--- src/rtl/pipe_latch_skid.sv ---
// Inter-stage pipeline latch: NFIELDS x WIDTH payload, valid/ready handshake,
// two-entry skid buffer, flush-to-NOP and a saturating back-pressure counter.
module pipe_latch_skid #(
  parameter int                 WIDTH    = 32,
  parameter int                 NFIELDS  = 4,
  parameter int                 IR_FIELD = 3,
  parameter logic [WIDTH-1:0]   NOP_IR   = '0,
  parameter int                 CNT_W    = 16
) (
  input  logic                       clk,
  input  logic                       reset_n,
  input  logic                       in_valid,
  output logic                       in_ready,
  input  logic [NFIELDS*WIDTH-1:0]   in_data,
  output logic                       out_valid,
  input  logic                       out_ready,
  output logic [NFIELDS*WIDTH-1:0]   out_data,
  input  logic                       flush,
  output logic [CNT_W-1:0]           stall_cycles
);

  localparam int DW = NFIELDS * WIDTH;
  localparam logic [DW-1:0] MAIN_RST = DW'(NOP_IR) << (IR_FIELD * WIDTH);

  typedef enum logic [1:0] {
    EMPTY = 2'd0,
    FULL  = 2'd1,
    SKID  = 2'd2
  } state_t;

  state_t            state;
  logic [DW-1:0]     main_q;
  logic [DW-1:0]     skid_q;
  logic [DW-1:0]     main_flushed;
  logic [CNT_W-1:0]  stall_cnt;
  logic              in_fire;
  logic              out_fire;

  assign out_valid    = (state != EMPTY);
  assign in_ready     = (state != SKID);
  assign in_fire      = in_valid & in_ready;
  assign out_fire     = out_valid & out_ready;
  assign out_data     = main_q;
  assign stall_cycles = stall_cnt;

  // A flush turns whatever sits in main into a bubble by replacing only the IR.
  always_comb begin
    main_flushed = main_q;
    main_flushed[IR_FIELD*WIDTH +: WIDTH] = NOP_IR;
  end

  always_ff @(posedge clk or negedge reset_n) begin
    if (!reset_n) begin
      state  <= EMPTY;
      main_q <= MAIN_RST;
      skid_q <= '0;
    end else if (flush) begin
      state  <= EMPTY;
      main_q <= main_flushed;
    end else begin
      case (state)
        EMPTY: begin
          if (in_fire) begin
            main_q <= in_data;
            state  <= FULL;
          end
        end
        FULL: begin
          if (in_fire && out_fire) begin
            main_q <= in_data;
          end else if (in_fire) begin
            skid_q <= in_data;
            state  <= SKID;
          end else if (out_fire) begin
            state  <= EMPTY;
          end
        end
        SKID: begin
          if (out_fire) begin
            main_q <= skid_q;
            state  <= FULL;
          end
        end
        default: state <= EMPTY;
      endcase
    end
  end

  // Saturating; only reset clears it.
  always_ff @(posedge clk or negedge reset_n) begin
    if (!reset_n) begin
      stall_cnt <= '0;
    end else if (out_valid && !out_ready && (stall_cnt != {CNT_W{1'b1}})) begin
      stall_cnt <= stall_cnt + CNT_W'(1);
    end
  end

endmodule

--- config.mk ---
export PLATFORM = asap7
export DESIGN_NAME = pipe_latch_skid
export DESIGN_NICKNAME = d
export VERILOG_FILES = /design/src/rtl/pipe_latch_skid.sv
export SDC_FILE = /design/constraint.sdc
export NUM_CORES = 1
export LEC_CHECK = 0
export BUFFER_PORTS_ARGS = -buffer_cell BUFx2_ASAP7_75t_R
export CAP_MARGIN = 20
export CORE_MARGIN = 2
export CORE_UTILIZATION = 62
export CORNER = BC
export DETAILED_ROUTE_END_ITERATION = 10
export PLACE_DENSITY = 0.92
export SLEW_MARGIN = 0
export SYNTH_ARGS = -nofsm -noshare
export SYNTH_HDL_FRONTEND = slang
export SYNTH_SLANG_ARGS = --single-unit
--- constraint.sdc ---
# times in ps, capacitances in fF
create_clock -name clk -period 310 [get_ports clk]
set_input_delay 15.5 -clock clk [delete_from_list [all_inputs] [get_ports clk]]
set_output_delay 15.5 -clock clk [all_outputs]
set_load 1 [all_outputs]
Word-level counts from Yosys, hierarchy flattened --
Cells that the tools add are included.
Storage, ports and cells: logic and storage cells 46, bits in writable memories 0, memories 0, bits in read-only memories 0, flip-flop bits (word level) 274, bits in latches 0
Operators by class: bitwise logic cells 4, equal/unequal tests 12, reductions and logical operators 12, magnitude comparators 0, div/mod/pow operators 0, multiplexer cells 12, multipliers 0, add/sub/neg operators 1, shifts and indexed selects 0
Operators by type and width (count):
- $mux 128 | 4
- $pmux 128 s3 | 1
- $add 16x1->16 const B | 1
- $ne 16x16->1 const B | 1
- $mux 2 | 6
- $ne 3x3->1 const B | 4
- $reduce_and 4->1 | 3
- $ne 2x2->1 const B | 4
- $pmux 2 s3 | 1
- $reduce_and 5->1 | 1
- $ne 4x4->1 const B | 1
- $reduce_bool 4->1 | 1
- $logic_and 1x1->1 | 3
- $reduce_bool 3->1 | 1
- $and 1x1->1 | 2
- $eq 2x1->1 const B | 1
- $eq 2x2->1 const B | 1
- $logic_not 2->1 | 1
- $not 1->1 | 2
- $reduce_bool 2->1 | 1
- $logic_not 1->1 | 1

Depth between registers and ports, before layout --
Gate-level depths: netlist (run 1).
depth after elaboration 7, gate-level depth with buffers 8, mapped depth without buffers 4

Worst setup path before layout (run 1) --
Ideal clock, no wire load.
path type register to register, start reg stall_cnt[1] (netlist: stall_cycles[1]), end reg stall_cnt[11] (netlist: stall_cycles[11]), buffers on the path 0, stages on the path, launching flop included 5, period minus slack after synthesis 182.7 ps, path slack 127.3 ps, arrival time 168.0 ps, path through DFFASRHQNx1 -> OR4x2 -> NOR3x1 -> AND3x1 -> XNOR2x2
Between the ends: longest elaborated chain between the ends 2, elaborated cells on any way between the ends 3
Ends and longest elaborated chain:
- start: declaration | line 35 | logic [CNT_W-1:0] stall_cnt;
- start signal: assignment | line 94 | stall_cnt <= stall_cnt + CNT_W'(1);
- parallel branches: the longest is 2 deep, another holds $add 16x1->16
Parallel ways; which one is timed is not known. A chain may end at the register's enable or synchronous reset.

Worst setup path in the final report (run 1) --
start reg state[0], end reg skid_q[17]
Between the ends: longest elaborated chain between the ends 5, elaborated cells on any way between the ends 8
Ends and longest elaborated chain:
- start: declaration | line 31 | state_t state;
- start signal: assignment | line 54 | state <= EMPTY;
- start signal: assignment | line 58 | state <= EMPTY;
- start signal: assignment | line 65 | state <= FULL;
- $ne 2x2->1 or $reduce_bool 2->1 (tied branches) | line 40, 39
- $and 1x1->1, on equally long branches | line 41, 42
- $logic_and 1x1->1 | line 69 | if (in_fire && out_fire) begin
- $not 1->1 (no source line)
- $reduce_and 4->1 (no source line) (*)
- end signal: assignment | line 72 | skid_q <= in_data;
- end: declaration | line 33 | logic [DW-1:0] skid_q;
Every way passes the cells marked *; elsewhere a longest branch is shown, timed or not.

==> results of run 1 <==
## synthesized netlist by cell type
cell	instances
AND4x1	1
BUFx3	22
NOR2x2	1
XNOR2x2	8
TIEHIx1	1
INVx3	1
OR3x1	8
OR2x2	1
OAI21x1	1
OR5x1	2
BUFx6f	10
AND3x1	130
AND2x2	3
DFFASRHQNx1	274
NOR3x1	1
XNOR2x1	4
NAND2x1	5
INVx1	275
OR4x2	1
BUFx2	74
NOR2x1	132
AO21x2	100
BUFx12f	12
OA211x2	33
BUFx4f	1
AOI21x1	98
OA21x2	131
AO21x1	165
OA22x2	1
OAI22x1	1
OR4x1	6
AOI211x1	1
## sequential cells by signal, indices dropped and copies added, names as in the netlist
signal	flops
out_data	128
skid_q	128
stall_cycles	16
state	2
## power by group through the flow
stage	logic (mW)	registers, mW	clock network [mW]
5_1_grt	1.59	1.87	1.21
2_1_floorplan	0.892	1.83	0
6_report	1.54	1.87	1.18
4_1_cts	1.45	1.84	1.15
3_5_place_dp	1.16	1.86	0
3_3_place_gp	1.13	1.85	0
## metal layers
metal | vias up | GRT usage, % | share of wire, %
M1 | 6627 | - | -
M2 | 10300 | 29.9 | 25
M3 | 2582 | 32.0 | 53
M4 | 354 | 4.86 | 17
M5 | 4 | 3.70 | 5.1
M6 | 2 | 0 | 0
M7 | - | 0 | 0
## cell families after synthesis
family	share of synthesized area, %
buf+inv	11.5
compound gates	25.7
other cells	0.0209
xor+xnor	0.946
flops	49.5
simple gates	12.3
## worst min-delay path: stages
cell and delay, ps:
BUFx2 11, BUFx2 16, NAND2x1 9, AO21x1 13
OA21x2 13, NOR2x1 7
## metrics by stage
step / util (%) / hold WS [ps] / setup slack, ps / instances / area (sq um)
6_report: 85.8 / 1.83 / 25.9 / 2681 / 284
5_1_grt: 85.8 / 0.836 / 30.2 / 2681 / 284
4_1_cts: 83.8 / -27.8 / 57.5 / 2593 / 278
3_5_place_dp: 71.7 / 31.7 / 72.5 / 2103 / 238
3_3_place_gp: 71.7 / 31.5 / 77.5 / 2103 / 238
2_1_floorplan: - / -1.40 / 127 / 1777 / 222
## cell type report
type / count / area [sq um]
repair buffers: 832 / 61.9
inverters: 276 / 12.1
clock inverters: 2 / 0.160
multi-input cells: 834 / 81.8
flip-flops and latches: 274 / 104
tie cells: 274 / 12.0
well taps: 134 / 3.91
clock buffers: 55 / 8.40
fillers: 990 / 47.1
## worst max path at each step
stage                            end  slack [ps]       startpoint  depth (start not counted)
floorplan           stall_cycles[11]         127  stall_cycles[1]                          4
global placement          skid_q[98]          77         state[0]                          4
detailed placement        skid_q[96]          73         state[0]                          4
CTS                       skid_q[96]          57         state[0]                          5
global route              skid_q[17]          30         state[0]                          6
finish                    skid_q[17]          26         state[0]                          6
==> flow_summary_export.csv, run 1 <==
group,metric,value,unit
status,status,"finished clean",
synthesis,seq_area_frac_synth,49.5,%
final_layout,area_growth,35.5,%
global_routing,grt_pass1_vias,17500,
cts,cts_buffer_depth,3,
sta,maxSlewHeadroom,17.7,%
cts,ctsResizeCount,0,
routing,wl_m3,3.67,mm
routing,viasPerCell,7.39,
die,die_y,22.4,um
power_and_ir_drop,worst_ir_drop_vdd,0.00481,V
worst_setup_path,cp_slowest_cell,"DFFASRHQNx1",
worst_setup_path,crit_arrival,347,ps
cts,post-cts-setup-buffers,0,
power_and_ir_drop,comb_power_share,33.6,%
min_path,holdCritStartpoint,"in_valid",
routing,drc,0,
sta,setup_viol,0,
global_routing,grt_max_degree,98,
die,core,331,sq um
placed_design,globalplace.congestion,0.598,
worst_setup_path,worstPathRequired,373,ps
final_layout,final_common_cell,"BUFx2",
synthesis,synth_area,210,sq um
placed_design,io_buffers,278,
worst_setup_path,critPathMaxFanout,51,
cts,cts.hold.buffers_added,433,
cts,cts_sinks,274,
power_and_ir_drop,pwr-share-seq,40.7,%
worst_setup_path,path_class,"reg2reg",
final_layout,fin_nets,2659,
routing,wirelength,6.92,mm
worst_setup_path,end_kind,"flop",
worst_setup_path,cpLargestDelayFamily,"simple AND/OR/NAND/NOR gates",
sta,final.setup_skew,4.96,ps
sta,min_period,284,ps
sta,rsz0062_at_grt,"no",
min_path,min_to,"state[0]",
routing,vias,19800,
power_and_ir_drop,p_total,4.58,mW
placed_design,dp_hpwl,3.48,mm
power_and_ir_drop,netSwitchingFraction,31.2,%
synthesis,synth_top_area_cell,"DFFASRHQNx1",
synthesis,syn_area_per_cell,0.139,sq um
worst_setup_path,crit_buf_inv,2,
power_and_ir_drop,switchingPower,1.43,mW
final_layout,final_cell_mix,"BUFx2 (807), INVx1 (274), DFFASRHQNx1 (274), TIEHIx1 (274), AO21x1 (165)",
die,fp.dieW,22.4,um
routing,m2Wirelength,1.71,mm
worst_setup_path,timing.rr.start,"state[0]",
cts,cts_buffers,34,
die,num_rows,67,
power_and_ir_drop,power.density,16100,nW/um^2
final_layout,drive_above_1_share,46.0,%
routing,drt_iter0_markers,618,
sta,max_freq,3.52,GHz
synthesis,yosys_warnings,1,
routing,drtPass1Iterations,6,
synthesis,netlist_instances,1504,
routing,antenna_left,0,
synthesis,ys_ff_latch,274,
sta,period_share,91.6,%
worst_setup_path,crit_path_max_incr_delay,75,ps
power_and_ir_drop,p_leak,138,nW
power_and_ir_drop,internal-power,3.15,mW
die,ios,279,
sta,final.setup.tns,0,ps
job,maxCapViolCount,0,
min_path,hold_depth,6,
worst_setup_path,rr_endpoint,"skid_q[17]",
routing,wl_per_cell,2.58,um
global_routing,grt_usage,14.5,%
cts,clk_pin_slew,13,ps
cts,clk_latency,70,ps
die,dieArea,501,sq um
cts,htreeDepth,2,
synthesis,synth_cell_type_count,32,
worst_setup_path,ff2ff_path_depth,6,
routing,wl_m4,1.18,mm
synthesis,synth.area.top_cells,"DFFASRHQNx1 (50%), AO21x1 (6.9%), OA21x2 (6.4%)",
power_and_ir_drop,clock_power_share,25.7,%
sta,tightest_slew,263,ps
cts,cts_root_buf,"BUFx4",
die,start_util,63.3,%
final_layout,diodes,0,
synthesis,yosysTopAreaCellShare,49.5,%
sta,finalHoldViolCount,0,
sta,maxSlewViolCount,0,
worst_setup_path,crit_path_start_kind,"flop",
min_path,hold_path.class,"in2reg",
global_routing,grt_first_pass_wirelength,9.57,mm
worst_setup_path,crit_chain,"NOR2x2, AND4x2, BUFx6f, NOR2x1, AO21x2, BUFx2",
cts,cts_tree,"built",
global_routing,gr-total-overflow,0,
worst_setup_path,r2r_slack,26,ps
No activity file was read; power rests on OpenSTA's default activity.
==> run 2, diff against run 1 <==
Settings changed: CELL_PAD_IN_SITES_DETAIL_PLACEMENT set to 0, CELL_PAD_IN_SITES_GLOBAL_PLACEMENT set to 1, CORE_UTILIZATION 62 to 49, PLACE_DENSITY 0.92 to 0.91, RECOVER_POWER set to 50.
==> flow_summary_export.csv, run 2 (synthesized netlist as in run 1, its figures left out) <==
group,metric,value,unit
cts,clk_latency,72,ps
min_path,hold_path.class,"in2reg",
global_routing,grt_pass1_vias,16500,
worst_setup_path,timing.rr.start,"state[1]",
sta,rsz0062_at_grt,"no",
die,dieArea,609,sq um
placed_design,globalplace.congestion,0.564,
power_and_ir_drop,p_leak,139,nW
routing,drc,0,
sta,maxSlewViolCount,0,
cts,cts_buffers,34,
routing,drt_iter0_markers,436,
die,core,423,sq um
worst_setup_path,rr_endpoint,"out_data[115]",
routing,wirelength,5.75,mm
placed_design,io_buffers,278,
cts,cts_buffer_depth,3,
final_layout,fin_nets,2685,
routing,vias,18100,
sta,maxSlewHeadroom,25.0,%
global_routing,grt_max_degree,100,
die,start_util,49.5,%
final_layout,drive_above_1_share,46.6,%
final_layout,final_common_cell,"BUFx2",
sta,final.setup.tns,0,ps
global_routing,gr-total-overflow,0,
status,status,"finished clean",
worst_setup_path,ff2ff_path_depth,4,
min_path,min_to,"out_data[38]",
sta,final.setup_skew,5.12,ps
final_layout,area_growth,36.6,%
die,die_y,24.7,um
final_layout,diodes,0,
power_and_ir_drop,power.density,15700,nW/um^2
cts,cts_tree,"built",
sta,period_share,92.4,%
worst_setup_path,path_class,"reg2out",
cts,cts_root_buf,"BUFx4",
worst_setup_path,crit_path_start_kind,"flop",
worst_setup_path,crit_arrival,271,ps
global_routing,grt_usage,10.7,%
worst_setup_path,critPathMaxFanout,99,
min_path,holdCritStartpoint,"in_data[38]",
power_and_ir_drop,worst_ir_drop_vdd,0.00571,V
routing,viasPerCell,6.62,
global_routing,grt_first_pass_wirelength,8.69,mm
worst_setup_path,r2r_slack,54,ps
sta,hold-worst-slack,4.63,ps
placed_design,dp_hpwl,3.46,mm
routing,drtPass1Iterations,4,
cts,clk_pin_slew,12,ps
cts,htreeDepth,2,
sta,setup_viol,0,
job,maxCapViolCount,0,
worst_setup_path,worstPathRequired,295,ps
sta,max_freq,3.49,GHz
routing,wl_per_cell,2.11,um
die,fp.dieW,24.7,um
sta,min_period,286,ps
min_path,hold_depth,7,
sta,finalHoldViolCount,0,
sta,tightest_slew,240,ps
cts,post-cts-setup-buffers,0,
cts,cts_sinks,274,
worst_setup_path,end_kind,"output port",
routing,antenna_left,0,
die,num_rows,76,
die,ios,279,
final_layout,final_cell_mix,"BUFx2 (839), INVx1 (274), DFFASRHQNx1 (274), TIEHIx1 (274), AO21x1 (165)",
[run 2: cell types whose count changed in the layout (fill, tap and decap cells not counted), sizes merged]
cell	change
INV	-2
BUF	+30
[run 2: power by group]
group	leakage, nW	switching [mW]	internal [mW]
clock network	7.08	0.481	0.673
registers	32.4	0.228	1.61
logic	99.8	0.628	0.870
total	139	1.34	3.15
[run 2: worst max path at each step]
stage / slack (ps) / startpoint / cells past startpoint / endpoint
floorplan: 127 / stall_cycles[1] / 4 / stall_cycles[11]
global placement: 70 / state[1] / 4 / out_data[115]
detailed placement: 66 / state[1] / 4 / out_data[115]
CTS: 2 / state[0] / 4 / in_ready
global route: 7 / state[0] / 4 / in_ready
finish: 24 / state[0] / 4 / in_ready
[run 2: worst max-delay path, cell delays in order, from the launching register on]
cell	delay (ps)
DFFASRHQNx1	59
BUFx6f	35
NAND2x2	21
BUFx4f	41
BUFx2	26
[run 2: what timing repair did]
item,4_1_cts,5_1_grt
endpoints found under the hold margin,359,148
gates cloned,0,0
gates resized for setup,1,1
endpoints found under the setup margin,1,1
hold buffers,438,103
[run 2: per-layer routing]
metal | vias up | wire length [um] | global-route usage [%]
M3 | 1481 | 2850 | 21.8
M2 | 9639 | 1870 | 24.0
M4 | 254 | 775 | 3.51
M6 | 4 | 4 | 0
M7 | - | 8 | 0
M5 | 6 | 245 | 3.10
M1 | 6680 | - | -
[run 2: final cells by class]
type	instances	area, sq um
Clock buffer	59	8.53
Fill cell	2047	137
Inverter	276	12.1
Multi-Input combinational cell	834	81.8
Sequential cell	274	104
Tap cell	152	4.43
Tie cell	274	12.0
Timing Repair Buffer	858	63.8
[run 2: metrics by stage]
stage          setup WS, ps  util (%)  instances  area [sq um]  power (mW)
3_5_place_dp           66.1      56.4       2127           239        3.02
4_1_cts                1.78      66.0       2624           279        4.45
6_report               23.7      67.7       2727           287        4.49
5_1_grt                7.46      67.7       2727           287        4.63
3_3_place_gp           69.8      56.4       2127           239        3.00
2_1_floorplan           127         -       1777           222        2.72
